File: src/rtl/vga_pattern_gen.sv
// ---------------------------------------------------------------------------
// vga_pattern_gen
//
// Pixel source that sits directly after the VGA timing generator. It turns
// the generator's registered sync/position/de stream into 4:4:4 RGB test
// patterns and delays the sync/de signals by the same two cycles, so every
// output reaches the pin stage on the same clock.
//
// Patterns (selected once per frame from mode):
//   0 colour bars, 1 checkerboard, 2 gradient, 3 animated bouncing box.
//
// Ports:
//   clk        in   pixel clock, rising edge
//   rst        in   synchronous active-high reset
//   hsync_in   in   hsync from timing generator (output polarity)
//   vsync_in   in   vsync from timing generator (output polarity)
//   x_in[10:0] in   pixel column
//   y_in[10:0] in   line number
//   de_in      in   active-video flag
//   mode[1:0]  in   pattern select, sampled at frame start
//   freeze     in   hold frame counter and box animation
//   hsync_out  out  hsync_in delayed 2 cycles
//   vsync_out  out  vsync_in delayed 2 cycles
//   de_out     out  de_in delayed 2 cycles
//   r,g,b[3:0] out  pixel colour, aligned with de_out, zero when blanked
//   frame_cnt  out  frames since reset, wraps at 255
// ---------------------------------------------------------------------------
module vga_pattern_gen #(
  parameter int ACTIVE_WIDTH  = 640,
  parameter int ACTIVE_HEIGHT = 480,
  parameter int BOX_SIZE      = 32,
  parameter int STEP          = 2,
  parameter int CHECK_SHIFT   = 5
) (
  input  logic        clk,
  input  logic        rst,
  input  logic        hsync_in,
  input  logic        vsync_in,
  input  logic [10:0] x_in,
  input  logic [10:0] y_in,
  input  logic        de_in,
  input  logic [1:0]  mode,
  input  logic        freeze,
  output logic        hsync_out,
  output logic        vsync_out,
  output logic        de_out,
  output logic [3:0]  r,
  output logic [3:0]  g,
  output logic [3:0]  b,
  output logic [7:0]  frame_cnt
);

  // Position arithmetic is 11 bits; comparisons run at 12 bits so that
  // pos + BOX_SIZE + STEP can never wrap.
  localparam logic [11:0] W12    = 12'(ACTIVE_WIDTH);
  localparam logic [11:0] H12    = 12'(ACTIVE_HEIGHT);
  localparam logic [11:0] BOX12  = 12'(BOX_SIZE);
  localparam logic [11:0] STEP12 = 12'(STEP);
  localparam logic [10:0] STEP11 = 11'(STEP);
  localparam int          BAR_W  = ACTIVE_WIDTH / 8;

  localparam logic [11:0] C_BOX_IN  = 12'hF80;
  localparam logic [11:0] C_BOX_OUT = 12'h002;

  // -------------------------------------------------------------------------
  // Helper functions
  // -------------------------------------------------------------------------

  // One axis of the bouncing box. Returns {dir_fwd_next, pos_next}.
  // A bounce only flips direction; the position holds for that frame.
  function automatic logic [11:0] f_axis_next(input logic [10:0] pos,
                                              input logic        dir_fwd,
                                              input logic [11:0] limit);
    logic [11:0] w_pos12;
    w_pos12 = {1'b0, pos};
    if (dir_fwd) begin
      if (w_pos12 + BOX12 + STEP12 > limit) return {1'b0, pos};
      else                                  return {1'b1, pos + STEP11};
    end else begin
      if (w_pos12 < STEP12) return {1'b1, pos};
      else                  return {1'b0, pos - STEP11};
    end
  endfunction

  // Bar index from a ladder of threshold compares; avoids a divider.
  function automatic logic [2:0] f_bar_idx(input logic [10:0] x);
    logic [2:0] idx;
    idx = 3'd0;
    for (int k = 1; k < 8; k++) begin
      if ({1'b0, x} >= 12'(k * BAR_W)) idx = 3'(k);
    end
    return idx;
  endfunction

  function automatic logic [11:0] f_bar_colour(input logic [2:0] idx);
    case (idx)
      3'd0:    return 12'hFFF;
      3'd1:    return 12'hFF0;
      3'd2:    return 12'h0FF;
      3'd3:    return 12'h0F0;
      3'd4:    return 12'hF0F;
      3'd5:    return 12'hF00;
      3'd6:    return 12'h00F;
      default: return 12'h000;
    endcase
  endfunction

  function automatic logic f_in_span(input logic [10:0] p, input logic [10:0] lo);
    return ({1'b0, p} >= {1'b0, lo}) && ({1'b0, p} < ({1'b0, lo} + BOX12));
  endfunction

  // -------------------------------------------------------------------------
  // Frame-level state: frame start detect, mode latch, counter, box
  // -------------------------------------------------------------------------
  logic        r_origin_q;
  logic [1:0]  r_mode_q;
  logic [10:0] r_bx;
  logic [10:0] r_by;
  logic        r_dir_x;   // 1 = right
  logic        r_dir_y;   // 1 = down
  logic [7:0]  r_frame_cnt;

  logic        w_at_origin;
  logic        w_frame_start;
  logic [11:0] w_nx;
  logic [11:0] w_ny;

  // Qualifying with the previous cycle stops a stalled upstream (sitting at
  // 0,0) from generating a frame start every clock.
  assign w_at_origin   = (x_in == 11'd0) && (y_in == 11'd0);
  assign w_frame_start = w_at_origin && !r_origin_q;

  assign w_nx = f_axis_next(r_bx, r_dir_x, W12);
  assign w_ny = f_axis_next(r_by, r_dir_y, H12);

  always_ff @(posedge clk) begin
    if (rst) begin
      r_origin_q  <= 1'b0;
      r_mode_q    <= 2'd0;
      r_bx        <= 11'd0;
      r_by        <= 11'd0;
      r_dir_x     <= 1'b1;
      r_dir_y     <= 1'b1;
      r_frame_cnt <= 8'd0;
    end else begin
      r_origin_q <= w_at_origin;
      if (w_frame_start) begin
        r_mode_q <= mode;
        if (!freeze) begin
          r_frame_cnt <= r_frame_cnt + 8'd1;
          r_bx        <= w_nx[10:0];
          r_dir_x     <= w_nx[11];
          r_by        <= w_ny[10:0];
          r_dir_y     <= w_ny[11];
        end
      end
    end
  end

  assign frame_cnt = r_frame_cnt;

  // -------------------------------------------------------------------------
  // Stage 1: register timing inputs
  // -------------------------------------------------------------------------
  // The frame-level state updates on the same edge that loads the origin
  // pixel here, so the decode below always sees the new frame's mode, box
  // and counter from its very first pixel.
  logic        r_hsync_p1;
  logic        r_vsync_p1;
  logic        r_de_p1;
  logic [10:0] r_x_p1;
  logic [10:0] r_y_p1;

  always_ff @(posedge clk) begin
    if (rst) begin
      r_hsync_p1 <= 1'b0;
      r_vsync_p1 <= 1'b0;
      r_de_p1    <= 1'b0;
      r_x_p1     <= 11'd0;
      r_y_p1     <= 11'd0;
    end else begin
      r_hsync_p1 <= hsync_in;
      r_vsync_p1 <= vsync_in;
      r_de_p1    <= de_in;
      r_x_p1     <= x_in;
      r_y_p1     <= y_in;
    end
  end

  // Pattern decode on the stage-1 pixel
  logic [11:0] w_rgb_p1;

  always_comb begin
    w_rgb_p1 = 12'h000;
    case (r_mode_q)
      2'd0: w_rgb_p1 = f_bar_colour(f_bar_idx(r_x_p1));
      2'd1: w_rgb_p1 = (r_x_p1[CHECK_SHIFT] ^ r_y_p1[CHECK_SHIFT]) ? 12'hFFF : 12'h000;
      2'd2: w_rgb_p1 = {r_x_p1[9:6], r_y_p1[8:5], r_frame_cnt[7:4]};
      default: begin
        if (f_in_span(r_x_p1, r_bx) && f_in_span(r_y_p1, r_by)) w_rgb_p1 = C_BOX_IN;
        else                                                    w_rgb_p1 = C_BOX_OUT;
      end
    endcase
  end

  // -------------------------------------------------------------------------
  // Stage 2: output registers, colour forced to black outside active video
  // -------------------------------------------------------------------------
  logic        r_hsync_p2;
  logic        r_vsync_p2;
  logic        r_de_p2;
  logic [11:0] r_rgb_p2;

  always_ff @(posedge clk) begin
    if (rst) begin
      r_hsync_p2 <= 1'b0;
      r_vsync_p2 <= 1'b0;
      r_de_p2    <= 1'b0;
      r_rgb_p2   <= 12'h000;
    end else begin
      r_hsync_p2 <= r_hsync_p1;
      r_vsync_p2 <= r_vsync_p1;
      r_de_p2    <= r_de_p1;
      r_rgb_p2   <= r_de_p1 ? w_rgb_p1 : 12'h000;
    end
  end

  assign hsync_out = r_hsync_p2;
  assign vsync_out = r_vsync_p2;
  assign de_out    = r_de_p2;
  assign r         = r_rgb_p2[11:8];
  assign g         = r_rgb_p2[7:4];
  assign b         = r_rgb_p2[3:0];

endmodule

File: config.mk
export PLATFORM = asap7
export DESIGN_NAME = vga_pattern_gen
export DESIGN_NICKNAME = d
export VERILOG_FILES = /design/src/rtl/vga_pattern_gen.sv
export SDC_FILE = /design/constraint.sdc
export NUM_CORES = 1
export LEC_CHECK = 0
export BUFFER_PORTS_ARGS = -buffer_cell BUFx4_ASAP7_75t_R
export CAP_MARGIN = 20
export CORE_MARGIN = 1.2
export CORE_UTILIZATION = 50
export CORNER = WC
export DETAILED_ROUTE_END_ITERATION = 8
export GPL_ROUTABILITY_DRIVEN = 1
export PLACE_DENSITY = 0.71
export SLEW_MARGIN = 20
export SYNTH_ARGS = -nofsm -noshare
export SYNTH_HDL_FRONTEND = slang
export SYNTH_SLANG_ARGS = --single-unit
File: constraint.sdc
# times in ps, capacitances in fF
create_clock -name clk -period 815 [get_ports clk]
set_input_delay 163 -clock clk [delete_from_list [all_inputs] [get_ports clk]]
set_output_delay 163 -clock clk [all_outputs]
set_load 2 [all_outputs]
Word-level counts from Yosys, hierarchy flattened --
Cells that the tools add are included.
Storage, ports and cells: register bits 75, input port bits 30, output and inout bits 23, logic and storage cells 87
Operators by class: $add $sub $neg 9, magnitude comparators 15, equality and inequality tests 12, muxes and demuxes 18, bitwise operators 3, reduce and logical (&&, ||, !) cells 14
Operators with widths (number):
- 12-bit two-way mux | 8
- 12-bit one-hot mux with 7 select lines | 1
- 12-bit one-hot mux with 3 select lines | 1
- 11-bit by 9-bit >= comparator with 1-bit output (second input constant) | 3
- 11-bit by 6-bit adder with 12-bit output (second input constant) | 2
- 12-bit by 2-bit adder with 12-bit output (second input constant) | 2
- 11-bit by 12-bit less-than comparator with 1-bit output | 2
- 11-bit by 2-bit adder with 11-bit output (second input constant) | 2
- 11-bit >= comparator | 2
- 11-bit by 8-bit >= comparator with 1-bit output (second input constant) | 2
- 11-bit logical NOT | 2
- 11-bit by 2-bit less-than comparator with 1-bit output (second input constant) | 2
- 11-bit by 2-bit subtractor with 11-bit output (second input constant) | 2
- 3-bit two-way mux | 7
- 12-bit by 10-bit greater-than comparator with 1-bit output (second input constant) | 1
- 12-bit by 9-bit greater-than comparator with 1-bit output (second input constant) | 1
- 11-bit by 10-bit >= comparator with 1-bit output (second input constant) | 1
- 11-bit by 7-bit >= comparator with 1-bit output (second input constant) | 1
- 3-bit equality test (second input constant) | 3
- 8-bit by 1-bit adder with 8-bit output (second input constant) | 1
- 2-bit inequality test (second input constant) | 4
- 4-bit AND reduction | 2
- 3-bit by 2-bit equality test with 1-bit output (second input constant) | 2
- 1-bit logical AND | 5
- other kinds (11) | 12

Longest topological paths before layout --
Gate-level depths: netlist (run 1).
depth after elaboration 12, depth in mapped cells 9

Least setup slack after synthesis (run 1) --
No wires, ideal clock.
path kind input-to-reg, start point input port y_in[3], end point register r_frame_cnt[5], in the netlist frame_cnt[5], setup time 29.1 ps, arrival 571.0 ps, required time 785.9 ps, path slack 214.9 ps, stages on the path 7, path buffers 1, cell sequence OR4x1 OR4x1 OR4x1 BUFx6f OR5x1 OAI21x1 AND3x2
Between the ends: longest elaborated chain between the ends 4
RTL lines:
- start: declaration | RTL line 40 | input logic [10:0] y_in,
- 11-bit logical NOT | RTL line 130 | assign w_at_origin = (x_in == 11'd0) && (y_in == 11'd0);
- 1-bit logical AND | RTL line 130
- 1-bit logical AND | RTL line 131 | assign w_frame_start = w_at_origin && !r_origin_q;
- 2-bit AND reduction (no source line)
- end signal: assignment | RTL line 150 | r_frame_cnt <= r_frame_cnt + 8'd1;
- end: declaration | RTL line 121 | logic [7:0] r_frame_cnt;
No other way between the ends. A chain may end at the register's enable or synchronous reset.

Final worst setup path (run 1) --
start point input port y_in[3], end point register r_frame_cnt[7], in the netlist frame_cnt[7]
The elaborated chain is that of the path after synthesis.

==> impl_metrics.csv, run 1 <==
group,metric,value,unit
outcome,status,"finished, final reports clean",
synthesis,synth_comb_area_leader,"simple AND/OR/NAND/NOR gates",
synthesis,syn_nets,560,
hold_path,worstHoldPathType,"reg2reg",
synthesis,async_reset_ff_share,0,%
setup_path,r2r_cells,7,
global_routing,grt_start_max_net_pins,47,
clock_tree,postCtsSetupBuffers,0,
clock_tree,clkLatencyLatePin,94,ps
place,dp_hpwl,920,um
clock_tree,clock_sinks,71,
setup_path,endpoint_kind,"flop",
sta,fin_tns_setup,0,ps
synthesis,synth_flop_cell,"DFFHQNx1",
detailed_routing,dr.pass1.iters,4,
sta,fin_crit,585,ps
sta,holdWs,72.2,ps
finish,postLayoutCellArea,70.7,um^2
die,dieArea,189,um^2
die,core,125,um^2
setup_path,r2r_end,"r_bx[4]",
detailed_routing,vias,4640,
clock_tree,cts_root_buf,"BUFx4",
sta,relSlewSlack,36.2,%
place,gp_congestion,0.572,
setup_path,critPathRequiredTime,888,ps
finish,postLayoutCoreUtil,56.6,%
setup_path,critical_path_arrival,657,ps
sta,setup_viol,0,
finish,drive_gt1_share,39.4,%
place,port_buffers,52,
synthesis,synth_simple_gate_area_share,25.9,%
synthesis,synth_seq_area_share,32.1,%
synthesis,synth-adder-area-share,2.04,%
sta,worst_pin_slew,204,ps
setup_path,r2r_setup_slack,246,ps
place,placed_cell_area,68.7,um^2
run,drv_cap,0,
global_routing,grt_use_m3,13.7,%
clock_tree,cts_buffers,9,
clock_tree,cts_resized,0,
setup_path,reg2reg_from,"r_bx[8]",
power_and_ir_drop,peakVddDrop,1.39,mV
global_routing,gr-total-overflow,0,
setup_path,critPathKind,"in2reg",
sta,slew_violations,0,
global_routing,grt_pass1_wl,1970,um
detailed_routing,remaining_drc_errors,0,
detailed_routing,wire_per_inst,1.90,um
die,initial_core_util,51.6,%
finish,final_nets,579,
power_and_ir_drop,power_density,2310,nW/um^2
detailed_routing,drt_iter0_markers,144,
synthesis,avgSynthCellArea,0.122,um^2
synthesis,synth_xor_area_share,5.52,%
global_routing,grt_util_m2,19.4,%
synthesis,synthCells,530,
global_routing,grt-busiest-layer,"M2",
clock_tree,holdBufCountCts,0,
finish,final_common_cell,"DFFHQNx1",
synthesis,yosysUniqueCellTypes,42,
synthesis,synth_seq_cells,71,
clock_tree,clk_pin_slew_worst_paths,36,ps
die,pin_count,53,
power_and_ir_drop,p_leak,996,nW
global_routing,grt_pass1_vias,4196,
clock_tree,h-tree-depth,3,
clock_tree,cts_tree,"done",
synthesis,synth_area,64.4,um^2
global_routing,track_usage,7.82,%
setup_path,critPathMaxFanout,15,
finish,syn_to_final_growth,9.69,%
die,die_x,13.8,um
detailed_routing,vias_per_cell,7.30,
finish,num_antenna_cells,0,
detailed_routing,drt.antenna.violating_nets,0,
sta,clock_skew,6.24,ps
setup_path,start_kind,"primary input",
detailed_routing,wl,1210,um
finish,final_cell_mix,"DFFHQNx1, INVx1, BUFx4, AND2x2",
sta,rsz0062_at_grt,"false",
sta,hold_violations,0,
synthesis,synth_compound_area_share,24.7,%
die,rows,41,
die,dieHeight,13.8,um
sta,max_freq,1710,MHz
global_routing,use_m4,2.61,%
clock_tree,clockBufferDepth,2,
setup_path,startpoint,"y_in[3]",
synthesis,yosysWarnings,1,
setup_path,setup.worst_path.end,"frame_cnt[7]",
sta,period_share,71.7,%
## worst min-delay path by stage
stage	start	endpoint	slack (ps)	depth (start not counted)
finish	r_hsync_p1	hsync_out	72	1
global route	r_hsync_p1	hsync_out	75	1
CTS	r_hsync_p1	hsync_out	73	1
detailed placement	r_hsync_p1	hsync_out	73	1
global placement	r_hsync_p1	hsync_out	72	1
floorplan	r_hsync_p1	hsync_out	72	1
## routing by layer
layer  up-vias  wire length, um
M7           -                0
M6           0                0
M5           0               35
M4          38              130
M3         301              532
M2        2423              508
M1        1878                -
## critical path: stages
cell,delay [ps]
BUFx4,35
OR4x1,59
OR4x1,78
OR4x1,124
OR5x1,99
OR2x2,48
XNOR2x1,18
AND2x2,31
## state kept, by name (all words and copies together), names as in the netlist
register,cells
r_de_p1,1
r_mode_q,2
r_dir_y,1
hsync_out,1
de_out,1
r_hsync_p1,1
frame_cnt,8
r_by,10
r_y_p1,10
r_bx,10
r_x_p1,10
r_rgb_p2,12
r_origin_q,1
r_vsync_p1,1
vsync_out,1
r_dir_x,1
## power by group
| group | total [W] | internal [W] | switching (W) |
|---|---|---|---|
| clock | 0.0000606 | 0.0000296 | 0.0000310 |
| sequential | 0.0000845 | 0.0000824 | 0.00000195 |
| combinational | 0.0000181 | 0.0000104 | 0.00000689 |
## synth_stat cells (3+ instances only)
| cell type | number | area share [%] |
|---|---|---|
| AND4x1 | 8 | 1.3 |
| DFFHQNx1 | 71 | 32 |
| XOR2x2 | 9 | 2.2 |
| OA211x2 | 25 | 4.5 |
| NOR2x1 | 17 | 2.3 |
| AND5x1 | 3 | 0.54 |
| AO22x1 | 3 | 0.61 |
| OR4x1 | 16 | 2.5 |
| AO21x1 | 31 | 4.2 |
| INVx1 | 63 | 4.3 |
| MAJx2 | 10 | 2.0 |
| AND2x2 | 43 | 5.8 |
| AO221x1 | 8 | 1.8 |
| AOI21x1 | 11 | 2.0 |
| BUFx2 | 40 | 4.5 |
| OR2x2 | 15 | 2.0 |
| OAI22x1 | 3 | 0.68 |
| AO32x1 | 6 | 1.1 |
| OA21x2 | 25 | 4.0 |
| OAI21x1 | 10 | 1.8 |
| NAND2x1 | 16 | 2.2 |
| XNOR2x2 | 11 | 2.7 |
| OR5x1 | 5 | 0.91 |
| OR3x1 | 31 | 4.2 |
| AOI22x1 | 3 | 0.68 |
| AND3x1 | 24 | 3.3 |
## kinds of logic after synthesis
kind of cell / count (synthesis)
adders and majority gates: 10
and+or+nand+nor: 182
xor gates and xnor gates: 22
AOI/OAI and AO/OA: 136
DFF: 71
buffers and inverters: 109
## stage by stage
step | setup slack [ps] | power [W] | std cells
floorplan | 215 | 0.000101 | 530
global placement | 133 | 0.000106 | 620
detailed placement | 131 | 0.000106 | 620
CTS | 234 | 0.000164 | 636
global route | 223 | 0.000167 | 636
finish | 230 | 0.000163 | 636
## final cells by class
cell class                      instances  area [um^2]
Clock buffer                           11         1.47
Clock inverter                          5        0.452
Fill cell                             674         54.3
Inverter                               65         2.87
Multi-Input combinational cell        350         37.5
Sequential cell                        71         20.7
Tap cell                               82         2.39
Timing Repair Buffer                   52         5.31
(Power assumes the default switching activity.)
==> run 2: changes to the inputs <==
==> constraint.sdc (replaced) <==
# times in ps, capacitances in fF
create_clock -name clk -period 557 [get_ports clk]
set_input_delay 111.4 -clock clk [delete_from_list [all_inputs] [get_ports clk]]
set_output_delay 111.4 -clock clk [all_outputs]
set_load 2 [all_outputs]
==> impl_metrics.csv, run 2 (synthesis results as in run 1) <==
group,metric,value,unit
detailed_routing,remaining_drc_errors,0,
finish,postLayoutCellArea,72.6,um^2
sta,fin_tns_setup,0,ps
clock_tree,cts_root_buf,"BUFx4",
sta,relSlewSlack,44.1,%
clock_tree,cts_buffers,9,
die,initial_core_util,51.6,%
detailed_routing,wl_m2,517,um
place,gp_congestion,0.566,
place,placed_cell_area,70.8,um^2
setup_path,endpoint_kind,"flop",
global_routing,grt_pass1_wl,2020,um
place,dp_hpwl,961,um
clock_tree,clk_pin_slew_worst_paths,37,ps
finish,syn_to_final_growth,12.7,%
global_routing,track_usage,8.02,%
power_and_ir_drop,peakVddDrop,2.10,mV
sta,slew_violations,0,
detailed_routing,dr_wl_m3,562,um
clock_tree,cts_tree,"done",
clock_tree,holdBufCountCts,0,
sta,fin_crit,514,ps
finish,fillers,652,
setup_path,critical_path_arrival,586,ps
sta,worst_pin_slew,179,ps
clock_tree,h-tree-depth,3,
sta,max_freq,1940,MHz
sta,clock_skew,7.08,ps
detailed_routing,drt_iter0_markers,114,
die,dieArea,189,um^2
power_and_ir_drop,p_leak,1040,nW
setup_path,start_kind,"flop",
global_routing,grt_start_max_net_pins,33,
setup_path,critPathKind,"reg2reg",
global_routing,grt_pass1_vias,4306,
die,pin_count,53,
sta,rsz0062_at_grt,"false",
run,drv_cap,0,
finish,final_common_cell,"DFFHQNx1",
setup_path,critPathMaxFanout,9,
place,port_buffers,52,
die,rows,41,
detailed_routing,wire_per_inst,1.87,um
sta,holdWs,56.8,ps
hold_path,worstHoldPathType,"in2reg",
finish,final_cell_mix,"DFFHQNx1, INVx1, BUFx4, AND2x2",
clock_tree,clkLatencyLatePin,94,ps
detailed_routing,dr_wl_m4,125,um
clock_tree,clockBufferDepth,2,
detailed_routing,vias_per_cell,7.22,
finish,largest_reg_flops,12,
detailed_routing,drt.antenna.violating_nets,0,
die,core,125,um^2
finish,final_nets,607,
clock_tree,clock_sinks,71,
global_routing,gr-total-overflow,0,
outcome,status,"finished, final reports clean",
sta,period_share,92.3,%
clock_tree,cts_resized,0,
finish,num_antenna_cells,0,
detailed_routing,vias,4793,
sta,hold_violations,0,
detailed_routing,dr.pass1.iters,4,
clock_tree,postCtsSetupBuffers,0,
die,dieHeight,13.8,um
detailed_routing,topRoutingLayerUsed,"M5",
sta,setup_viol,0,
die,die_x,13.8,um
setup_path,critPathRequiredTime,629,ps
detailed_routing,wl,1240,um
finish,drive_gt1_share,42.3,%
finish,largest_register,"r_rgb_p2",
finish,postLayoutCoreUtil,58.1,%
power_and_ir_drop,power_density,3230,nW/um^2
## run 2: cell types whose count changed in the layout (fill, tap and decap cells not counted)
cell	before	now
INVx6	0	1
BUFx2	0	25
BUFx10	0	2
BUFx4f	1	0
BUFx24	1	0
INVx5	3	2
BUFx3	0	3
## run 2: cell type report
class / count / area, um^2 / area share (%)
Tap cell: 82 / 2.39 / 3.29
Multi-Input combinational cell: 350 / 37.5 / 51.6
Clock buffer: 11 / 1.33 / 1.83
Sequential cell: 71 / 20.7 / 28.5
Clock inverter: 5 / 0.467 / 0.643
Timing Repair Buffer: 80 / 7.39 / 10.2
Inverter: 65 / 2.87 / 3.96
## run 2: power breakdown
part           internal (W)  switching, W   total, W  leakage (nW)
registers          0.000120    0.00000256   0.000123           190
clock network     0.0000386     0.0000457  0.0000844          31.1
logic             0.0000155     0.0000105  0.0000269           818
## run 2: layer usage
layer | vias to the layer above | track usage [%]
M1 | 1933 | -
M2 | 2528 | 19.6
M3 | 303 | 14.4
M4 | 29 | 2.69
M5 | 0 | 2.76
M6 | 0 | 0
M7 | - | 0
## run 2: path summary, 6_finish.rpt
| path | from | endpoint | slack [ps] | cells after the start |
|---|---|---|---|---|
| worst max-delay path | r_by[6] | r_rgb_p2[8] | 43 | 8 |
| worst min-delay path | y_in[2] | r_y_p1[2] | 57 | 2 |
| worst max register to register | r_by[6] | r_rgb_p2[8] | 43 | 8 |
| worst min register to register | r_vsync_p1 | vsync_out | 73 | 1 |
## run 2: per-stage QoR
step                      setup WS, ps  power, W  instances
after floorplan                   8.49  0.000147        530
after global placement           -36.1  0.000155        648
after detailed placement         -39.7  0.000155        648
after CTS                         42.3  0.000235        664
after global routing              28.8  0.000240        664
final                             42.9  0.000234        664
## run 2: worst max-delay path, cell delays in order (launching register included)
cell,delay [ps]
DFFHQNx1,124
BUFx2,60
OR4x1,60
XOR2x2,55
OA22x2,32
OR3x1,23
OA21x2,37
AND3x1,54
OA211x2,47
==> run 3: changes to the inputs <==
--- a/config.mk
+++ b/config.mk
@@ -10,6 +10,7 @@
 export CORE_MARGIN = 1.2
 export CORE_UTILIZATION = 50
 export CORNER = WC
+export CTS_BUF_LIST = BUFx4_ASAP7_75t_R BUFx8_ASAP7_75t_R
 export DETAILED_ROUTE_END_ITERATION = 8
 export GPL_ROUTABILITY_DRIVEN = 1
 export PLACE_DENSITY = 0.71
==> impl_metrics.csv, run 3 (synthesis results as in run 1) <==
group,metric,value,unit
outcome,status,"finished, final reports clean",
finish,num_antenna_cells,0,
power_and_ir_drop,p_leak,1030,nW
sta,fin_tns_setup,0,ps
setup_path,cp_slowest_stage_delay,125,ps
detailed_routing,dr_wl_m4,116,um
detailed_routing,drt.antenna.violating_nets,0,
clock_tree,cts_tree,"done",
global_routing,use_m4,2.69,%
finish,final_nets,607,
global_routing,grt_pass1_vias,4295,
finish,largest_register,"r_rgb_p2",
setup_path,crit_chain,"BUFx2 -> OR4x1 -> XOR2x2 -> OA22x2 -> OR3x1 -> OA21x2 -> AND3x1 -> OA211x2",
power_and_ir_drop,power_frac_comb,12.0,%
clock_tree,h-tree-depth,3,
global_routing,grt_util_m2,19.5,%
die,pin_count,53,
setup_path,start_kind,"flop",
detailed_routing,vias_per_cell,7.18,
global_routing,grt_pass1_wl,2010,um
finish,drive_gt1_share,42.3,%
finish,syn_to_final_growth,12.3,%
sta,finalWorstSetupSlack,41.7,ps
detailed_routing,vias,4766,
sta,max_freq,1940,MHz
power_and_ir_drop,peakVddDrop,2.10,mV
power_and_ir_drop,p_sw,0.0000584,W
finish,final_cells,664,
hold_path,worstHoldPathType,"in2reg",
die,dieHeight,13.8,um
detailed_routing,wire_per_inst,1.87,um
power_and_ir_drop,seq_power_share,55.2,%
place,dp_slack,-39.7,ps
detailed_routing,wl_m2,527,um
setup_path,r2r_cells,8,
power_and_ir_drop,power.share.clock,32.7,%
die,core,125,um^2
hold_path,whs_path_depth,2,
clock_tree,clk_pin_slew_worst_paths,35,ps
finish,fillers,654,
place,dp_hpwl,961,um
power_and_ir_drop,power_density,3090,nW/um^2
clock_tree,cts_resized,0,
place,gp_congestion,0.566,
detailed_routing,dr.pass1.iters,3,
place,port_buffers,52,
sta,relSlewSlack,43.6,%
setup_path,r2r_end,"r_rgb_p2[8]",
die,die_x,13.8,um
setup_path,path_delay_family,"simple AND/OR/NAND/NOR gates",
detailed_routing,dr_wl_m3,558,um
setup_path,worst-path-buf-inv,1,
sta,setup_viol,0,
sta,clock_skew,6.95,ps
sta,rsz0062_at_grt,"false",
finish,largest_reg_flops,12,
setup_path,r2r_setup_slack,42,ps
die,dieArea,189,um^2
detailed_routing,remaining_drc_errors,0,
sta,fin_crit,515,ps
sta,slew_violations,0,
setup_path,endpoint_kind,"flop",
place,placed_cells,648,
clock_tree,postCtsSetupBuffers,0,
clock_tree,clockBufferDepth,2,
die,initial_core_util,51.6,%
setup_path,critPathKind,"reg2reg",
clock_tree,holdBufCountCts,0,
global_routing,track_usage,8.02,%
setup_path,reg2reg_from,"r_by[6]",
finish,final_common_cell,"DFFHQNx1",
clock_tree,cts_root_buf,"BUFx4",
global_routing,grt_start_max_net_pins,33,
clock_tree,clock_sinks,71,
detailed_routing,drt_iter0_markers,135,
setup_path,critical_path_arrival,587,ps
sta,worst_pin_slew,181,ps
global_routing,gr-total-overflow,0,
global_routing,grt_use_m3,14.4,%
clock_tree,cts_buffers,9,
run,drv_cap,0,
sta,hold_violations,0,
sta,period_share,92.5,%
clock_tree,clkLatencyLatePin,94,ps
global_routing,grt-busiest-layer,"M2",
setup_path,critPathRequiredTime,629,ps
finish,final_cell_mix,"DFFHQNx1, INVx1, BUFx4, AND2x2",
power_and_ir_drop,sw_frac_of_total,26.2,%
power_and_ir_drop,internal_power,0.000164,W
setup_path,critPathMaxFanout,9,
setup_path,slowest_stage,"DFFHQNx1",
hold_path,hp-start,"vsync_in",
detailed_routing,wl,1240,um
hold_path,hold_end,"r_vsync_p1",
die,rows,41,
-- run 3: cell count changes in the layout (fill, tap and decap cells not counted), sizes merged --
cell,previous run,this run
BUF,91,89
INV,70,72
-- run 3: power groups by stage --
| stage | clock (W) | sequential [W] | combinational [W] |
|---|---|---|---|
| floorplan | 0 | 0.000127 | 0.0000197 |
| global placement | 0 | 0.000128 | 0.0000267 |
| detailed placement | 0 | 0.000128 | 0.0000270 |
| CTS | 0.0000740 | 0.000123 | 0.0000270 |
| global route | 0.0000778 | 0.000123 | 0.0000282 |
| finish | 0.0000730 | 0.000123 | 0.0000269 |
-- run 3: worst max-delay path by stage --
stage	start	end	slack [ps]	depth (start not counted)
6_report	r_by[6]	r_rgb_p2[8]	42	8
5_1_grt	r_by[7]	r_rgb_p2[9]	29	7
4_1_cts	r_by[6]	r_rgb_p2[8]	42	8
3_5_place_dp	y_in[1]	r_by[7]	-40	9
3_3_place_gp	y_in[1]	r_by[7]	-36	9
2_1_floorplan	y_in[3]	frame_cnt[5]	8	7
-- run 3: area by class of cell --
cell class                 count  area, um^2  area share (%)
multi-input combinational    350        37.5            51.8
sequential                    71        20.7            28.6
timing repair buffer          80        7.39            10.2
inverter                      65        2.87            3.97
tap                           82        2.39            3.31
clock buffer                   9       0.919            1.27
clock inverter                 7       0.583           0.806
-- run 3: worst reg2reg max path, stage by stage, from the launching register on --
cell	delay, ps
DFFHQNx1	125
BUFx2	61
OR4x1	60
XOR2x2	55
OA22x2	32
OR3x1	23
OA21x2	38
AND3x1	54
OA211x2	48
-- run 3: per-layer routing --
layer | vias up | share of wire (%)
M3 | 265 | 45
M7 | - | 0
M1 | 1933 | -
M2 | 2537 | 43
M4 | 31 | 9.4
M5 | 0 | 2.8
M6 | 0 | 0
-- run 3: stage by stage --
step	hold WS [ps]	area, um^2	utilization [%]	total power (W)
2_1_floorplan	71.7	64.4	-	0.000147
3_3_place_gp	72.0	70.8	56.7	0.000155
3_5_place_dp	73.6	70.8	56.7	0.000155
4_1_cts	52.7	72.3	57.9	0.000224
5_1_grt	47.9	72.3	57.9	0.000229
6_report	56.7	72.3	57.9	0.000223
